[src/rtl/approx_rc_adder_pipe_if.sv]
// Request (operands + per-beat config) and response (sums + error) channels
// of the pipelined approximate ripple-carry adder.
interface approx_rc_adder_pipe_if #(
    parameter int WIDTH = 16,
    parameter int KW    = 5
);
    logic             in_valid;
    logic             in_ready;
    logic [WIDTH-1:0] in_a;
    logic [WIDTH-1:0] in_b;
    logic [KW-1:0]    cfg_k;
    logic [1:0]       cfg_mode;
    logic             out_valid;
    logic             out_ready;
    logic [WIDTH:0]   out_sum;
    logic [WIDTH:0]   out_exact;
    logic [WIDTH+1:0] out_err;

    modport master (output in_valid, in_a, in_b, cfg_k, cfg_mode, out_ready,
                    input  in_ready, out_valid, out_sum, out_exact, out_err);
    modport slave  (input  in_valid, in_a, in_b, cfg_k, cfg_mode, out_ready,
                    output in_ready, out_valid, out_sum, out_exact, out_err);
endinterface

[src/rtl/approx_rc_adder_pipe.sv]
// 2-stage approximate ripple-carry adder with per-beat approximation depth and
// cell type, parallel exact sum, signed error output and running error stats.
module approx_rc_adder_pipe #(
    parameter int WIDTH      = 16,
    parameter int APPROX_MAX = 14,
    parameter int KW         = 5,
    parameter int CNT_W      = 32
) (
    input  logic                  clk,
    input  logic                  rst,
    approx_rc_adder_pipe_if.slave bus,
    input  logic                  stat_clr,
    output logic [CNT_W-1:0]      stat_n,
    output logic [CNT_W-1:0]      stat_nerr,
    output logic [WIDTH:0]        stat_maxabs,
    output logic [CNT_W-1:0]      stat_sumabs
);
    localparam int STAGES = 2;

    typedef struct packed {
        logic [WIDTH:0] sum;
        logic [WIDTH:0] exact;
    } s1_t;

    logic [KW-1:0]     keff;
    logic [WIDTH:0]    approx_sum;
    logic [STAGES:1]   vld_pipe;
    s1_t               s1;
    logic [WIDTH:0]    sum_q;
    logic [WIDTH:0]    exact_q;
    logic [WIDTH+1:0]  err_q;
    logic              s1_adv;
    logic              s2_adv;
    logic              accept;
    logic              hs;
    logic [WIDTH:0]    abs_err;
    logic [CNT_W:0]    sumabs_nxt;

    assign keff = (bus.cfg_k > KW'(APPROX_MAX)) ? KW'(APPROX_MAX) : bus.cfg_k;

    // Single scalar carry walks the chain so the ripple stays acyclic.
    always_comb begin : p_approx
        logic c, s, co, x, y;
        c          = 1'b0;
        approx_sum = '0;
        for (int i = 0; i < WIDTH; i++) begin
            x  = bus.in_a[i];
            y  = bus.in_b[i];
            s  = x ^ y ^ c;
            co = (x & y) | (c & (x ^ y));
            if ((i < APPROX_MAX) && (KW'(i) < keff)) begin
                case (bus.cfg_mode)
                    2'd1:    begin s = ~c;    co = 1'b0; end
                    2'd2:    begin s = x | y; co = 1'b0; end
                    default: ;
                endcase
            end
            approx_sum[i] = s;
            c             = co;
        end
        approx_sum[WIDTH] = c;
    end

    assign s2_adv       = !vld_pipe[2] || bus.out_ready;
    assign s1_adv       = vld_pipe[1] && s2_adv;
    assign bus.in_ready = !vld_pipe[1] || s1_adv;
    assign accept       = bus.in_valid && bus.in_ready;
    assign hs           = vld_pipe[2] && bus.out_ready;

    assign bus.out_valid = vld_pipe[2];
    assign bus.out_sum   = sum_q;
    assign bus.out_exact = exact_q;
    assign bus.out_err   = err_q;

    always_ff @(posedge clk) begin
        if (rst) begin
            vld_pipe <= '0;
            s1       <= '0;
            sum_q    <= '0;
            exact_q  <= '0;
            err_q    <= '0;
        end else begin
            if (accept) begin
                vld_pipe[1] <= 1'b1;
                s1.sum      <= approx_sum;
                s1.exact    <= {1'b0, bus.in_a} + {1'b0, bus.in_b};
            end else if (s1_adv) begin
                vld_pipe[1] <= 1'b0;
            end
            if (s2_adv) begin
                vld_pipe[2] <= vld_pipe[1];
                if (vld_pipe[1]) begin
                    sum_q   <= s1.sum;
                    exact_q <= s1.exact;
                    err_q   <= {1'b0, s1.sum} - {1'b0, s1.exact};
                end
            end
        end
    end

    // Magnitude straight from the unsigned operands avoids negating err_q.
    assign abs_err    = (sum_q >= exact_q) ? (sum_q - exact_q) : (exact_q - sum_q);
    assign sumabs_nxt = {1'b0, stat_sumabs} + (CNT_W+1)'(abs_err);

    always_ff @(posedge clk) begin
        if (rst || stat_clr) begin
            stat_n      <= '0;
            stat_nerr   <= '0;
            stat_maxabs <= '0;
            stat_sumabs <= '0;
        end else if (hs) begin
            stat_n <= stat_n + 1'b1;
            if (sum_q != exact_q) stat_nerr <= stat_nerr + 1'b1;
            if (abs_err > stat_maxabs) stat_maxabs <= abs_err;
            stat_sumabs <= sumabs_nxt[CNT_W] ? '1 : sumabs_nxt[CNT_W-1:0];
        end
    end
endmodule

[src/flat_wrapper.sv]
// flat-port wrapper written by rule: the top's interface ports become plain ports
module approx_rc_adder_pipe_flat 
#(
    parameter int WIDTH      = 16,
    parameter int APPROX_MAX = 14,
    parameter int KW         = 5,
    parameter int CNT_W      = 32
)
  (clk, rst, stat_clr, stat_n, stat_nerr, stat_maxabs, stat_sumabs, bus_in_valid, bus_in_a, bus_in_b, bus_cfg_k, bus_cfg_mode, bus_out_ready, bus_in_ready, bus_out_valid, bus_out_sum, bus_out_exact, bus_out_err);
  approx_rc_adder_pipe_if #(.WIDTH(WIDTH), .KW(KW)) bus_i ();
  input  logic clk;
  input  logic rst;
  input  logic stat_clr;
  output logic [CNT_W-1:0] stat_n;
  output logic [CNT_W-1:0] stat_nerr;
  output logic [WIDTH:0] stat_maxabs;
  output logic [CNT_W-1:0] stat_sumabs;
  input wire logic [$bits(bus_i.in_valid)-1:0] bus_in_valid;
  input wire logic [$bits(bus_i.in_a)-1:0] bus_in_a;
  input wire logic [$bits(bus_i.in_b)-1:0] bus_in_b;
  input wire logic [$bits(bus_i.cfg_k)-1:0] bus_cfg_k;
  input wire logic [$bits(bus_i.cfg_mode)-1:0] bus_cfg_mode;
  input wire logic [$bits(bus_i.out_ready)-1:0] bus_out_ready;
  output wire logic [$bits(bus_i.in_ready)-1:0] bus_in_ready;
  output wire logic [$bits(bus_i.out_valid)-1:0] bus_out_valid;
  output wire logic [$bits(bus_i.out_sum)-1:0] bus_out_sum;
  output wire logic [$bits(bus_i.out_exact)-1:0] bus_out_exact;
  output wire logic [$bits(bus_i.out_err)-1:0] bus_out_err;
  assign bus_i.in_valid = bus_in_valid;
  assign bus_i.in_a = bus_in_a;
  assign bus_i.in_b = bus_in_b;
  assign bus_i.cfg_k = bus_cfg_k;
  assign bus_i.cfg_mode = bus_cfg_mode;
  assign bus_i.out_ready = bus_out_ready;
  assign bus_in_ready = bus_i.in_ready;
  assign bus_out_valid = bus_i.out_valid;
  assign bus_out_sum = bus_i.out_sum;
  assign bus_out_exact = bus_i.out_exact;
  assign bus_out_err = bus_i.out_err;
  approx_rc_adder_pipe #(.WIDTH(WIDTH), .APPROX_MAX(APPROX_MAX), .KW(KW), .CNT_W(CNT_W)) u_core (.clk(clk), .rst(rst), .bus(bus_i), .stat_clr(stat_clr), .stat_n(stat_n), .stat_nerr(stat_nerr), .stat_maxabs(stat_maxabs), .stat_sumabs(stat_sumabs));
endmodule
[config.mk]
export PLATFORM = ihp-sg13g2
export DESIGN_NAME = approx_rc_adder_pipe_flat
export DESIGN_NICKNAME = d
export VERILOG_FILES = /design/src/rtl/approx_rc_adder_pipe_if.sv /design/src/rtl/approx_rc_adder_pipe.sv /design/src/flat_wrapper.sv
export SDC_FILE = /design/constraint.sdc
export NUM_CORES = 1
export LEC_CHECK = 0
export ABC_AREA = 0
export BUFFER_PORTS_ARGS = -buffer_cell sg13g2_buf_2
export CAP_MARGIN = 20
export CORE_MARGIN = 20
export CORE_UTILIZATION = 60
export CTS_BUF_LIST = sg13g2_buf_2 sg13g2_buf_4 sg13g2_buf_8
export CTS_CLUSTER_SIZE = 7
export DETAILED_ROUTE_END_ITERATION = 10
export PLACE_DENSITY = 0.83
export SETUP_SLACK_MARGIN = 0.15
export SYNTH_ARGS = -nofsm -noshare
export SYNTH_HDL_FRONTEND = slang
export SYNTH_SLANG_ARGS = --single-unit
[constraint.sdc]
create_clock -name clk -period 4.4 [get_ports clk]
set_input_delay 1.1 -clock clk [delete_from_list [all_inputs] [get_ports clk]]
set_output_delay 1.1 -clock clk [all_outputs]
set_load 0.005 [all_outputs]
[ihp-sg13g2_excerpts/config.mk]
# Some lines of ihp-sg13g2/config.mk
# A value set with ?= is a default, which the design's own settings replace.
export DONT_USE_CELLS += \
sg13g2_lgcp_1 \
sg13g2_sighold \
sg13g2_slgcp_1 \
sg13g2_dfrbp_2
export MIN_ROUTING_LAYER    ?= Metal2
export MAX_ROUTING_LAYER    ?= Metal5
[ihp-sg13g2_excerpts/tech.lef]
# Some lines of ihp-sg13g2/lef/sg13g2_tech.lef
LAYER Metal1
  TYPE ROUTING ;
  DIRECTION HORIZONTAL ;
  PITCH 0.42 ;
  WIDTH 0.16 ;
END Metal1
LAYER Metal2
  TYPE ROUTING ;
  DIRECTION VERTICAL ;
  PITCH 0.48 ;
  WIDTH 0.20 ;
END Metal2
LAYER Metal3
  TYPE ROUTING ;
  DIRECTION HORIZONTAL ;
  PITCH 0.42 ;
  WIDTH 0.20 ;
END Metal3
LAYER Metal4
  TYPE ROUTING ;
  DIRECTION VERTICAL ;
  PITCH 0.48 ;
  WIDTH 0.20 ;
END Metal4
LAYER Metal5
  TYPE ROUTING ;
  DIRECTION HORIZONTAL ;
  PITCH 0.42 ;
  WIDTH 0.20 ;
END Metal5
# Some lines of ihp-sg13g2/lef/sg13g2_stdcell.lef
SITE CoreSite
  CLASS CORE ;
  SIZE 0.48 BY 3.78 ;
END CoreSite
[ihp-sg13g2_excerpts/setRC.tcl]
# Some lines of ihp-sg13g2/setRC.tcl
# kohm/um and pF/um, for estimates until the routed wires are extracted.
set_layer_rc -layer Metal2 -resistance 2.53519E-03 -capacitance 1.69121E-04
set_layer_rc -layer Metal3 -resistance 1.54329E-03 -capacitance 1.82832E-04
set_layer_rc -layer Metal4 -resistance 6.31424E-04 -capacitance 1.66454E-04
set_layer_rc -layer Metal5 -resistance 6.84051E-04 -capacitance 8.57431E-05
set_wire_rc -signal -resistance 2.07259E-03 -capacitance 1.73072E-04
set_wire_rc -clock -resistance 2.48603E-03 -capacitance 1.44812E-04
[ihp-sg13g2_excerpts/cells.lib]
/* Excerpt of the cell library that the flow read, with its values unchanged. It holds, for a
   selection of cell families, the type with the most total area after synthesis of run 1. Some
   cells of the worst setup path after layout of run 1 are included. Delay tables are given for some
   arcs of that path. Other cells, attributes and tables are omitted. */
/* ihp-sg13g2/lib/sg13g2_stdcell_typ_1p20V_25C.lib */
library (sg13g2_stdcell_typ_1p20V_25C) {
  delay_model : table_lookup;
  capacitive_load_unit (1,pf);
  leakage_power_unit : "1pW";
  time_unit : "1ns";
  voltage_unit : "1V";
  nom_temperature : 25;
  nom_voltage : 1.2;
  operating_conditions (sg13g2_stdcell_typ_1p20V_25C) {
    process : 1;
    temperature : 25;
    voltage : 1.2;
  }
  lu_table_template (TIMING_DELAY_7x7ds1) {
    variable_1 : input_net_transition;
    variable_2 : total_output_net_capacitance;
  }
  cell (sg13g2_a21oi_1) {
    area : 9.072;
    cell_leakage_power : 114.477;
    pin (Y) {
      direction : "output";
      function : "!((A1*A2)+B1)";
      max_capacitance : 0.3;
    }
    pin (A1) {
      direction : "input";
      capacitance : 0.00301392;
      rise_capacitance : 0.00298592;
      fall_capacitance : 0.00304192;
    }
    pin (A2) {
      direction : "input";
      capacitance : 0.00304949;
      rise_capacitance : 0.00309582;
      fall_capacitance : 0.00300316;
    }
    pin (B1) {
      direction : "input";
      capacitance : 0.00287829;
      rise_capacitance : 0.0029488;
      fall_capacitance : 0.00280779;
    }
  }
  cell (sg13g2_and3_1) {
    area : 12.7008;
    pin (X) {
      direction : "output";
      function : "(A*B*C)";
      max_capacitance : 0.3;
      timing () {
        related_pin : "C";
        timing_sense : positive_unate;
        timing_type : combinational;
        cell_rise (TIMING_DELAY_7x7ds1) {
          index_1 ("0.0186, 0.0966, 0.174, 0.3294, 0.6408, 1.263, 2.5074");
          index_2 ("0.001, 0.0234, 0.039, 0.0648, 0.108, 0.18, 0.3");
          values ( \
            "0.102966, 0.178324, 0.22243, 0.294124, 0.413739, 0.612853, 0.944214", \
            "0.132, 0.208011, 0.252019, 0.323793, 0.443281, 0.642261, 0.973695", \
            "0.152779, 0.230248, 0.274508, 0.346346, 0.466001, 0.665074, 0.997022", \
            "0.18448, 0.264937, 0.309197, 0.381143, 0.500783, 0.699853, 1.03113", \
            "0.230182, 0.31692, 0.361601, 0.433694, 0.553215, 0.752401, 1.08406", \
            "0.288852, 0.39, 0.4359, 0.508476, 0.62829, 0.827051, 1.15799", \
            "0.366046, 0.489932, 0.541633, 0.617824, 0.73948, 0.938305, 1.27002" \
          );
        }
      }
    }
    pin (A) {
      direction : "input";
      capacitance : 0.00253572;
      rise_capacitance : 0.0025286;
      fall_capacitance : 0.00254283;
    }
    pin (B) {
      direction : "input";
      capacitance : 0.00251441;
      rise_capacitance : 0.00255653;
      fall_capacitance : 0.00247229;
    }
    pin (C) {
      direction : "input";
      capacitance : 0.00252248;
      rise_capacitance : 0.00257661;
      fall_capacitance : 0.00246835;
    }
  }
  cell (sg13g2_buf_2) {
    area : 9.072;
    pin (X) {
      direction : "output";
      function : "A";
      max_capacitance : 0.6;
      timing () {
        related_pin : "A";
        timing_sense : positive_unate;
        timing_type : combinational;
        cell_rise (TIMING_DELAY_7x7ds1) {
          index_1 ("0.0186, 0.0966, 0.174, 0.3294, 0.6408, 1.263, 2.5074");
          index_2 ("0.001, 0.0468, 0.078, 0.1296, 0.216, 0.36, 0.6");
          values ( \
            "0.0560683, 0.126202, 0.169967, 0.241918, 0.362315, 0.562233, 0.895548", \
            "0.0935084, 0.164723, 0.20844, 0.280341, 0.400506, 0.601202, 0.934418", \
            "0.117733, 0.190429, 0.234213, 0.306203, 0.42641, 0.626761, 0.960431", \
            "0.152792, 0.229717, 0.272788, 0.344359, 0.46425, 0.664215, 0.997503", \
            "0.200937, 0.287749, 0.330368, 0.401223, 0.520785, 0.719891, 1.05289", \
            "0.26609, 0.368462, 0.411913, 0.48229, 0.601108, 0.800279, 1.13212", \
            "0.354724, 0.48041, 0.528316, 0.600564, 0.719995, 0.917843, 1.24889" \
          );
        }
      }
    }
    pin (A) {
      direction : "input";
      capacitance : 0.00261926;
      rise_capacitance : 0.002663;
      fall_capacitance : 0.00257552;
    }
  }
  cell (sg13g2_dfrbpq_1) {
    area : 48.9888;
    cell_leakage_power : 510.516;
    pin (Q) {
      direction : "output";
      function : "IQ";
      max_capacitance : 0.3;
    }
    pin (CLK) {
      direction : "input";
      capacitance : 0.00276968;
      rise_capacitance : 0.00296935;
      fall_capacitance : 0.00253673;
    }
    pin (D) {
      direction : "input";
      capacitance : 0.00141962;
      rise_capacitance : 0.00140953;
      fall_capacitance : 0.00142972;
    }
    pin (RESET_B) {
      direction : "input";
      capacitance : 0.00508666;
      rise_capacitance : 0.00509659;
      fall_capacitance : 0.00507838;
    }
    ff (IQ,IQN) {
      clear : "RESET_B'";
      clocked_on : "CLK";
      next_state : "D";
    }
  }
  cell (sg13g2_nand2_1) {
    area : 7.2576;
    cell_leakage_power : 81.2456;
    pin (Y) {
      direction : "output";
      function : "!(A*B)";
      max_capacitance : 0.3;
    }
    pin (A) {
      direction : "input";
      capacitance : 0.00288593;
      rise_capacitance : 0.00292764;
      fall_capacitance : 0.00284422;
    }
    pin (B) {
      direction : "input";
      capacitance : 0.00297812;
      rise_capacitance : 0.00309603;
      fall_capacitance : 0.0028602;
    }
  }
  cell (sg13g2_nor2_1) {
    area : 7.2576;
    cell_leakage_power : 82.9235;
    pin (Y) {
      direction : "output";
      function : "!(A+B)";
      max_capacitance : 0.3;
    }
    pin (A) {
      direction : "input";
      capacitance : 0.00304068;
      rise_capacitance : 0.00301218;
      fall_capacitance : 0.00306918;
    }
    pin (B) {
      direction : "input";
      capacitance : 0.00291906;
      rise_capacitance : 0.00299277;
      fall_capacitance : 0.00284534;
    }
  }
}
Use of the excerpt's cells after synthesis of run 1

Cells by type:

| cell type        | count | area (µm²) |
|---|---|---|
| dfrbpq_1         | 201   | 9846.7 |
| a21oi_1          | 205   | 1859.8 |
| nand2_1          | 249   | 1807.1 |
| nor2_1           | 228   | 1654.7 |
| buf_2            | 42    | 381.0 |
| and3_1           | 24    | 304.8 |
| other types (31) | 1270  | 13046.6 |
| all cells        | 2219  | 28900.8 |

Slew, load and delay along the final worst setup path of run 1

Extracted parasitics: loads include the wires, and delays are computed at the effective capacitance, not at the whole load.

Path type: input -> register
Arrival at the input port: 1.1000 ns

Arc by arc:

| cell type | arc    | transitions  | input wire delay (ns) | input transition (ns) | fanout | output load (pF) | arc delay (ns) |
|---|---|---|---|---|---|---|---|
| buf_2     | A to X | rise to rise | 0.0001                | 0.0003                | 3      | 0.0193           | 0.0750 |
| and2_1    | B to X | rise to rise | 0.0004                | 0.0486                | 2      | 0.0286           | 0.1658 |
| and3_1    | C to X | rise to rise | 0.0014                | 0.1240                | 4      | 0.0166           | 0.1926 |
| and4_1    | D to X | rise to rise | 0.0001                | 0.0835                | 3      | 0.0120           | 0.2037 |
| and4_1    | D to X | rise to rise | 0.0001                | 0.0717                | 4      | 0.0191           | 0.2256 |
| nand4_1   | D to Y | rise to fall | 0.0002                | 0.1003                | 3      | 0.0145           | 0.2189 |
| nor4_1    | D to Y | fall to rise | 0.0001                | 0.1919                | 3      | 0.0157           | 0.3024 |
| nand4_1   | D to Y | rise to fall | 0.0001                | 0.3193                | 2      | 0.0130           | 0.2580 |
| nor2_2    | B to Y | fall to rise | 0.0002                | 0.1876                | 4      | 0.0191           | 0.1457 |
| and4_1    | D to X | rise to rise | 0.0002                | 0.1228                | 4      | 0.0207           | 0.2476 |
| and4_1    | D to X | rise to rise | 0.0004                | 0.1070                | 3      | 0.0138           | 0.2179 |
| and3_1    | C to X | rise to rise | 0.0001                | 0.0790                | 2      | 0.0096           | 0.1544 |
| and2_1    | B to X | rise to rise | 0.0001                | 0.0560                | 2      | 0.0092           | 0.1110 |
| and2_1    | B to X | rise to rise | 0.0000                | 0.0501                | 4      | 0.0187           | 0.1377 |
| nand4_1   | D to Y | rise to fall | 0.0002                | 0.0863                | 1      | 0.0070           | 0.1534 |
| xor2_1    | B to X | fall to fall | 0.0001                | 0.1199                | 1      | 0.0045           | 0.1283 |
| nor2_1    | B to Y | fall to rise | 0.0000                | 0.0627                | 1      | 0.0043           | 0.0691 |

Data arrival time: 4.1111 ns
Data required time: 4.5470 ns
Setup slack: 0.4359 ns

==> metrics.yaml, run 1 <==
drv_fanout: 0
synthCells: 2219
die-height_um: 259
antenna_found_initial: 0
fin_nets: 2558
crit_required_ns: 4.55
drt.antenna.violating_nets: 0
crit_type: "in2reg"
hold_viol: 0
rsz0062_at_grt: "no"
dr_total_vias: 15600
via_per_inst: 6.21
worstMarginPinSlew_ns: 0.437
fin_util_pct: 67.5
leakagePower_nw: 1090
nFillCells: 2488
synth.area.mux_share_pct: 1.57
tritoncts: "built"
clk_path_buf_depth: 3
tapCellCount: 0
synth_comb_area_leader: "simple AND/OR/NAND/NOR gates"
cts-hold-fix-buffers: 0
area_delta_synth_final_pct: 10.1
n_antenna_cell: 0
die_w_um: 259
cp-start-kind: "input port"
drc_errors: 0
cp.arrival_ns: 4.11
grt_max_degree: 9
clock.fmax_ghz: 0.252
synth_compound_area_share_pct: 16.7
final_cells: 2516
setup_viol: 0
firstDrtPassIters: 5
yosysUniqueCellTypes: 37
routedWlPerCell_um: 24.1
ios: 211
grtUsageTotal_pct: 11.4
outcome: "finished clean"
drt_iter0_markers: 1084
cts_sinks: 201
grt_pass1_vias: 14700
dieArea_um2: 67300
clk_pin_slew_ns: 0.03
timing.hold.ws_ns: 0.299
core_um2: 47200
routed_wl_um: 60600
dp_hpwl_um: 49800
synthXorXnorAreaFrac_pct: 9.09
rows: 57
yosys_warnings: 1
min_period_ns: 3.96
grt_overflow: 0
root_buffer: "buf_8"
relSlewSlack_pct: 82.6
max-vdd-ir-drop_mv: 3.06
power.density_nw_per_um2: 156
yosys.area_share.simple_pct: 28.8
clk_latency_ns: 0.28
grt_pass1_wl_um: 94500
endpoint_kind: "flip-flop"
start_util_pct: 61.3
seq_area_frac_synth_pct: 34.1
postPlaceCellArea_um2: 30800
max-cap-violations: 0
critical_path.max_fanout: 4
fin_skew_ns: 0.00925
yosys_register_bits: 201
multi_input_area_um2: 16200
synth_flop_cell: "dfrbpq_1"
timing.setup.tns_ns: 0
seq_area_um2: 9850
drive_gt1_share_pct: 10.5
drv_slew: 0
portBuffers: 210
synth_area_um2: 28900
final_cell_area_um2: 31800
dpl.cell_count: 2466
synth.avg_cell_area_um2: 13.0
globalplace.congestion: 0.552
min_period_over_period_pct: 90.1
hp-class: "reg2reg"
htreeDepth: 3
numCtsBuffers: 38
-- final cells by class --
type | instances | area share (%)
multi-input combinational | 1644 | 51.0
inverter | 89 | 1.52
clock inverter | 1 | 0.0228
tie | 201 | 4.58
timing repair buffer | 339 | 8.94
clock buffer | 41 | 3.04
sequential | 201 | 30.9
-- metrics by stage --
stage	setup slack [ns]	power [mW]
final	0.436	4.96
after detailed placement	0.196	3.77
after global routing	0.153	5.16
after global placement	0.293	3.72
after floorplan	0.421	3.56
after CTS	0.444	4.93
-- metal layers --
metal   GRT usage, %  up-vias  routed length [um]
Metal3          17.2      637               25700
Metal5             0        -                  47
Metal1             -     7921                   -
Metal4         0.428        9                3540
Metal2          29.3     7068               31300
-- power breakdown --
part | total, mW | internal [mW] | switching [mW]
clock network | 1.17 | 0.687 | 0.480
registers | 2.60 | 2.55 | 0.0464
logic | 1.19 | 0.463 | 0.726
total | 4.96 | 3.70 | 1.25
-- critical path, stage by stage --
cell and delay [ns]:
buf_2 0.08, and2_1 0.17, and3_1 0.19, and4_1 0.20
and4_1 0.23, nand4_1 0.22, nor4_1 0.30, nand4_1 0.26
nor2_2 0.15, and4_1 0.25, and4_1 0.22, and3_1 0.15
and2_1 0.11, and2_1 0.14, nand4_1 0.15, xor2_1 0.13
nor2_1 0.07
-- cell usage after synthesis, types with 2 or more instances --
cell	n	share of area [%]
a21o_1	32	1.4
a21oi_1	205	6.4
a21oi_2	2	0.10
a221oi_1	55	2.8
a22oi_1	21	0.79
and2_1	59	1.9
and3_1	24	1.1
and4_1	21	1.1
buf_1	225	5.7
buf_2	42	1.3
buf_4	10	0.50
buf_8	6	0.49
dfrbpq_1	201	34
inv_1	89	1.7
mux2_1	25	1.6
nand2_1	249	6.3
nand2b_1	70	2.2
nand3_1	54	1.7
nand3b_1	11	0.48
nand4_1	24	0.90
nor2_1	228	5.7
nor2b_1	53	1.7
nor3_1	68	2.1
nor3_2	3	0.17
nor4_1	28	1.1
nor4_2	2	0.15
o21ai_1	165	5.2
or2_1	37	1.2
or3_1	16	0.70
or4_1	8	0.40
xnor2_1	110	5.5
xor2_1	71	3.6
-- sequential cells by signal, summed over array words and instances, names as in the netlist --
| signal | cells |
|---|---|
| u_core.stat_nerr | 32 |
| u_core.stat_maxabs | 17 |
| u_core.s1 | 34 |
| u_core.vld_pipe | 2 |
| u_core.bus.out_exact | 17 |
| u_core.stat_n | 32 |
| u_core.stat_sumabs | 32 |
| u_core.bus.out_err | 18 |
| u_core.bus.out_sum | 17 |
-- worst paths after layout --
| path | from | end | slack, ns | cells past startpoint |
|---|---|---|---|---|
| min reg2reg | u_core.s1[4] | u_core.s1[4] | 0.30 | 2 |
| max | bus_out_ready | u_core.stat_n[31] | 0.44 | 17 |
| min | u_core.s1[4] | u_core.s1[4] | 0.30 | 2 |
| max reg2reg | u_core.bus.out_sum[0] | u_core.stat_sumabs[5] | 0.45 | 19 |
-- what timing repair did --
action                     CTS  global route
setup buffers                0             8
setup endpoints to repair    0            15
gates resized for setup      0             0
-- placed cells by master (no fill, tap or decap), types with 16 or more instances in the layout --
master	count
nand2_1	249
nor2_1	228
buf_2	212
a21oi_1	205
dfrbpq_1	201
tiehi	201
o21ai_1	165
buf_1	127
xnor2_1	110
inv_1	89
xor2_1	71
nand2b_1	70
nor3_1	68
and2_1	59
a221oi_1	55
nand3_1	54
nor2b_1	53
buf_8	41
or2_1	37
a21o_1	32
nor4_1	28
mux2_1	25
nand4_1	24
and3_1	24
and4_1	21
a22oi_1	21
or3_1	16
-- kinds of logic after synthesis --
| kind of cell | count (synthesis) |
|---|---|
| compound gates | 480 |
| flops | 201 |
| buf+inv | 373 |
| xor+xnor | 181 |
| mux | 25 |
| simple gates | 958 |
| other cells | 1 |
No activity file was read; power rests on OpenSTA's default activity.
==> inputs of run 2 (changes only) <==
Settings changed: BUFFER_PORTS_ARGS -buffer_cell sg13g2_buf_2 to -buffer_cell sg13g2_buf_1, CORE_MARGIN 20 to default, REMOVE_ABC_BUFFERS from default to 1.
==> run 2 against run 1 <==
Net effect: sequential power barely moved; first-iteration DRC count up 3.0%; critical endpoint is now u_core.stat_maxabs[4]; final cell count shrank 0.36%; maximum frequency increased by 2.2%; global-route usage grew 0.33 points; highest routed layer unchanged; clock power barely moved; cell area fell by 1.3%.
==> metrics.yaml, run 2 (synthesis results as in run 1) <==
nFillCells: 2461  # -1.1%
drt.antenna.violating_nets: 0  # unchanged
firstDrtPassIters: 5  # unchanged
die_w_um: 254  # -1.9%
timing.hold.ws_ns: 0.298  # -0.000839 ns
largest-register: "u_core.s1"
htreeDepth: 3  # unchanged
dpl.cell_count: 2462  # -0.16%
core_um2: 47200  # unchanged
slowest_stage: "xnor2_1"
fin_nets: 2549  # -0.35%
endpoint_kind: "flip-flop"
numCtsBuffers: 38  # unchanged
relSlewSlack_pct: 81.7  # -0.85 points
area_delta_synth_final_pct: 8.65
max-vdd-ir-drop_mv: 2.57  # -16%
crit_chain: "xnor2_1 > nor2b_1 > a21oi_1 > o21ai_1 > a22oi_1 > buf_4 > buf_1 > buf_1 > nor3_1 > a21oi_1 > a21oi_1 > xnor2_1 > buf_1 > xor2_1 > a221oi_1 > nor2b_1 > o21ai_1 > a21oi_1 > buf_1 > buf_1 > mux2_1 > nor2_1"
final_cell_mix: "buf_1, nand2_1, nor2_1"
portBuffers: 210  # unchanged
min_period_ns: 3.88  # -0.0868 ns
grt_overflow: 0  # unchanged
grt_pass1_wl_um: 93200  # -1.4%
critical_path.max_fanout: 8  # +4
min_period_over_period_pct: 88.1  # -2.0 points
critPathBufInv: 6  # +5
drt-metal2-wl_um: 30600  # -2.2%
cp.arrival_ns: 4.03  # -0.08 ns
metal3_length_um: 24600  # -4.3%
max-cap-violations: 0  # unchanged
cts_sinks: 201  # unchanged
fin_skew_ns: 0.0177  # +0.00849 ns
hold_viol: 0  # unchanged
crit_required_ns: 4.55  # about the same
metal4_length_um: 4090  # +15%
tapCellCount: 0  # unchanged
grt_max_degree: 9  # unchanged
largest_register_ffs: 34  # unchanged
crit_start: "u_core.bus.out_exact[12]"
setup_viol: 0  # unchanged
clk_path_buf_depth: 3  # unchanged
rsz0062_at_grt: "no"
cp_top_family: "compound AO/OA/AOI/OAI gates"
cp-start-kind: "flip-flop"
cp.depth: 22  # +5
ff2ff_path_depth: 22  # +3
grt_pass1_vias: 14900  # +1.5%
clk_latency_ns: 0.28  # about the same
grtUsageTotal_pct: 11.7  # +0.33 points
via_per_inst: 6.19  # -0.32%
postPlaceCellArea_um2: 30400  # -1.3%
drc_errors: 0  # unchanged
clk_pin_slew_ns: 0.03  # about the same
n_antenna_cell: 0  # unchanged
final_cell_area_um2: 31400  # -1.3%
worstMarginPinSlew_ns: 0.458  # +0.0214 ns
hp-class: "reg2reg"
r2r_setup_slack_ns: 0.52  # +0.07 ns
power.density_nw_per_um2: 157  # +1.1%
outcome: "finished clean"
rows: 57  # unchanged
final_common_cell: "buf_1"
fin_util_pct: 66.6  # -0.90 points
routed_wl_um: 59300  # -2.1%
drv_slew: 0  # unchanged
dieArea_um2: 64800  # -3.8%
ios: 211  # unchanged
antenna_found_initial: 0  # unchanged
crit_type: "reg2reg"
post_cts_resized: 0  # unchanged
dp_hpwl_um: 48700  # -2.3%
drv_fanout: 0  # unchanged
tritoncts: "built"
start_util_pct: 61.3  # unchanged
hold_path_depth: 2  # unchanged
clock.fmax_ghz: 0.258  # +2.2%
drive_gt1_share_pct: 2.19  # -8.3 points
timing.setup.tns_ns: 0  # unchanged
routedWlPerCell_um: 23.7  # -1.8%
globalplace.congestion: 0.527  # -4.5%
slowest_delay_ns: 0.26  # -0.04 ns
dr_total_vias: 15500  # -0.68%
leakagePower_nw: 1110  # +2.5%
die-height_um: 254  # -1.9%
hold_path_startpoint: "u_core.bus.out_err[2]"
crit_path_frequent_cell: "buf_1"
root_buffer: "buf_8"
final_cells: 2507  # -0.36%
drt_iter0_markers: 1117  # +3.0%
r2r-start: "u_core.bus.out_exact[12]"
run 2: cell count changes in the layout (fill, tap and decap cells not counted):
cell,previous run,this run
buf_1,127,327
buf_8,41,42
buf_2,212,1
buf_4,0,1
run 2: metrics by stage:
stage | setup WS, ns | power [mW]
after floorplan | 0.0108 | 3.44
after global placement | 0.376 | 3.71
after detailed placement | 0.308 | 3.75
after CTS | 0.465 | 4.92
after global routing | 0.196 | 5.15
final | 0.523 | 4.94
run 2: cell type report:
cell class / count / area, um^2 / share of cell area, %
timing repair buffer: 330 / 2420 / 7.71
multi-input combinational: 1644 / 16200 / 51.6
clock inverter: 1 / 7.26 / 0.0231
sequential: 201 / 9850 / 31.4
inverter: 89 / 484 / 1.54
clock buffer: 41 / 967 / 3.08
tie: 201 / 1460 / 4.65
run 2: worst paths after layout:
| check | end |
|---|---|
| max | u_core.stat_maxabs[4] |
| max reg2reg | u_core.stat_maxabs[4] |
| min | u_core.bus.out_err[2] |
| min reg2reg | u_core.bus.out_err[2] |
run 2: timing repair:
item | 4_1_cts | 5_1_grt
setup buffers | 0 | 3
setup endpoints to repair | 0 | 12
hold endpoints to repair | 0 | 0
hold buffers | 0 | 0
run 2: layer usage:
| layer | GRT usage, % | vias up | share of wire (%) |
|---|---|---|---|
| Metal1 | - | 7902 | - |
| Metal2 | 30.5 | 7017 | 52 |
| Metal3 | 17.2 | 602 | 41 |
| Metal4 | 0.703 | 8 | 6.9 |
| Metal5 | 0 | - | 0.030 |
run 2: where the power goes:
group	switching, mW	internal [mW]
Sequential	0.0451	2.55
Combinational	0.715	0.452
Clock	0.490	0.687
run 2: worst register-to-register path, stage by stage, from the launching register on:
cell	delay, ns
dfrbpq_1	0.25
xnor2_1	0.26
nor2b_1	0.21
a21oi_1	0.13
o21ai_1	0.25
a22oi_1	0.11
buf_4	0.12
buf_1	0.11
buf_1	0.16
nor3_1	0.19
a21oi_1	0.07
a21oi_1	0.12
xnor2_1	0.20
buf_1	0.20
xor2_1	0.09
a221oi_1	0.13
nor2b_1	0.15
o21ai_1	0.09
a21oi_1	0.22
buf_1	0.21
buf_1	0.20
mux2_1	0.20
nor2_1	0.07
==> inputs of run 3 (changes only) <==
Settings changed: CORE_ASPECT_RATIO from default to 0.8.
==> run 3 against run 2 <==
Net effect: critical path depth down 5; setup slack worse by 0.11 ns; sequential share of layout area about the same; worst hold slack worse by 0.0020 ns; clock skew down 0.0077 ns; critical path type is now in2reg; highest routed layer unchanged.
==> metrics.yaml, run 3 (synthesis results as in run 1) <==
outcome: "finished clean"
via_per_inst: 6.13  # -1.1%
cts-hold-fix-buffers: 0  # unchanged
grt_max_degree: 9  # unchanged
cts_sinks: 201  # unchanged
cp.arrival_ns: 4.13  # +0.10 ns
portBuffers: 210  # unchanged
fin_skew_ns: 0.0100  # -0.00769 ns
setup_viol: 0  # unchanged
globalplace.congestion: 0.560  # +6.3%
hp-class: "reg2reg"
cp-start-kind: "input port"
grt_pass1_wl_um: 98400  # +5.5%
relSlewSlack_pct: 79.4  # -2.4 points
slowest_delay_ns: 0.31  # +0.05 ns
rsz0062_at_grt: "no"
nFillCells: 2450  # -0.45%
routed_wl_um: 62600  # +5.6%
r2r_setup_slack_ns: 0.47  # -0.05 ns
area_delta_synth_final_pct: 8.78
min_period_ns: 3.99  # +0.108 ns
drc_errors: 0  # unchanged
drv_fanout: 0  # unchanged
seqPwrFrac_pct: 52.4  # -0.2 points
grt_pass1_vias: 15100  # +1.3%
crit_start: "bus_out_ready"
tapCellCount: 0  # unchanged
crit_type: "in2reg"
ios: 211  # unchanged
antenna_found_initial: 0  # unchanged
comb_power_share_pct: 23.7  # about the same
clk_pin_slew_ns: 0.03  # about the same
clock.fmax_ghz: 0.251  # -2.7%
hold_viol: 0  # unchanged
start_util_pct: 61.2  # about the same
numCtsBuffers: 38  # unchanged
ff2ff_path_depth: 20  # -9.1%
root_buffer: "buf_8"
power.switching_mw: 1.28  # +2.6%
p_int_mw: 3.68  # -0.24%
largest-register: "u_core.s1"
grt_overflow: 0  # unchanged
drive_gt1_share_pct: 2.23  # +0.034 points
die_w_um: 280  # +10%
timing.setup.tns_ns: 0  # unchanged
firstDrtPassIters: 5  # unchanged
cp-endpoint: "u_core.stat_n[31]"
routedWlPerCell_um: 24.9  # +5.3%
final_common_cell: "buf_1"
endpoint_kind: "flip-flop"
p_sw_share_pct: 25.8  # +0.53 points
crit_required_ns: 4.55  # about the same
htreeDepth: 3  # unchanged
dieArea_um2: 64900  # +0.15%
critical_path.max_fanout: 4  # -4
n_antenna_cell: 0  # unchanged
crit_path_frequent_cell: "and4_1"
core_um2: 47200  # about the same
drt_iter0_markers: 1183  # +5.9%
slowest_stage: "nor4_1"
drt.antenna.violating_nets: 0  # unchanged
clk_latency_ns: 0.28  # about the same
drv_slew: 0  # unchanged
leakagePower_nw: 1110  # about the same
clk_path_buf_depth: 3  # unchanged
final_cells: 2514  # +0.28%
rows: 51  # -11%
worstMarginPinSlew_ns: 0.517  # +0.0591 ns
dr_total_vias: 15400  # -0.79%
power.density_nw_per_um2: 158  # +0.36%
die-height_um: 231  # -9.1%
dp_hpwl_um: 50900  # +4.6%
power.share.clock_pct: 23.9  # about the same
fin_nets: 2556  # +0.27%
largest_register_ffs: 34  # unchanged
crit_chain: "buf_1 > and2_1 > and3_1 > and4_1 > and4_1 > nand4_1 > nor4_1 > nand4_1 > nor2_2 > and4_1 > and4_1 > and3_1 > and2_1 > and2_1 > nand4_1 > xor2_1 > nor2_1"
grtUsageTotal_pct: 12.4  # +0.67 points
r2r-start: "u_core.bus.out_exact[9]"
max-cap-violations: 0  # unchanged
worstReg2RegEnd: "u_core.stat_sumabs[7]"
dpl.cell_count: 2462  # unchanged
min_period_over_period_pct: 90.6  # +2.5 points
tritoncts: "built"
max-vdd-ir-drop_mv: 4.04  # +57%
final_cell_mix: "buf_1, nand2_1, nor2_1"
==> run 3: cell count changes in the layout (fill, tap and decap cells not counted), sizes merged <==
cell | previous run | this run
buf | 371 | 378
==> run 3: power groups by stage <==
stage	clock, mW	combinational (mW)	sequential [mW]
2_1_floorplan	0	0.830	2.61
3_3_place_gp	0	1.10	2.62
3_5_place_dp	0	1.14	2.63
4_1_cts	1.19	1.14	2.60
5_1_grt	1.26	1.29	2.61
6_report	1.19	1.18	2.60
==> run 3: per-stage QoR <==
| stage | setup slack (ns) | total power, mW | util (%) | hold slack [ns] | area (um^2) |
|---|---|---|---|---|---|
| 3_5_place_dp | 0.216 | 3.76 | 64.4 | 0.289 | 30400 |
| 4_1_cts | 0.469 | 4.94 | 66.4 | 0.298 | 31400 |
| 2_1_floorplan | 0.0108 | 3.44 | - | 0.274 | 28000 |
| 6_report | 0.414 | 4.97 | 66.6 | 0.296 | 31400 |
| 5_1_grt | 0.146 | 5.17 | 66.6 | 0.316 | 31400 |
| 3_3_place_gp | 0.416 | 3.72 | 64.4 | 0.283 | 30400 |
==> run 3: layer usage <==
layer | vias to the layer above | wire length (um) | global-route usage, %
Metal5 | - | 24 | 0
Metal4 | 4 | 2860 | 0.554
Metal3 | 513 | 29300 | 21.0
Metal2 | 6986 | 30400 | 28.7
Metal1 | 7904 | - | -
==> run 3: final cells by class <==
class | instances | area [um^2] | share of cell area [%]
clock buffer | 41 | 967 | 3.08
clock inverter | 1 | 7.26 | 0.0231
inverter | 89 | 484 | 1.54
multi-input combinational | 1644 | 16200 | 51.6
sequential | 201 | 9850 | 31.3
tie | 201 | 1460 | 4.64
timing repair buffer | 337 | 2450 | 7.80
==> run 3: worst max-delay path, delay by kind of cell <==
family        cells  cell delay (ns)
simple gates     15             2.81
xor+xnor          1             0.12
buf+inv           1             0.08
==> run 3: timing repair <==
item,in CTS,in global routing
setup buffers,0,10
gates resized for setup,0,1
endpoints found under the hold margin,0,0
setup endpoints to repair,0,31
==> run 3: worst min-delay path by stage <==
stage / start / endpoint / depth (start not counted)
after floorplan: u_core.bus.out_err[10] / u_core.bus.out_err[10] / 2
after global placement: u_core.bus.out_err[2] / u_core.bus.out_err[2] / 2
after detailed placement: u_core.bus.out_err[2] / u_core.bus.out_err[2] / 2
after global routing: u_core.bus.out_err[10] / u_core.bus.out_err[10] / 2
final: u_core.bus.out_err[2] / u_core.bus.out_err[2] / 2
after CTS: u_core.bus.out_err[2] / u_core.bus.out_err[2] / 2
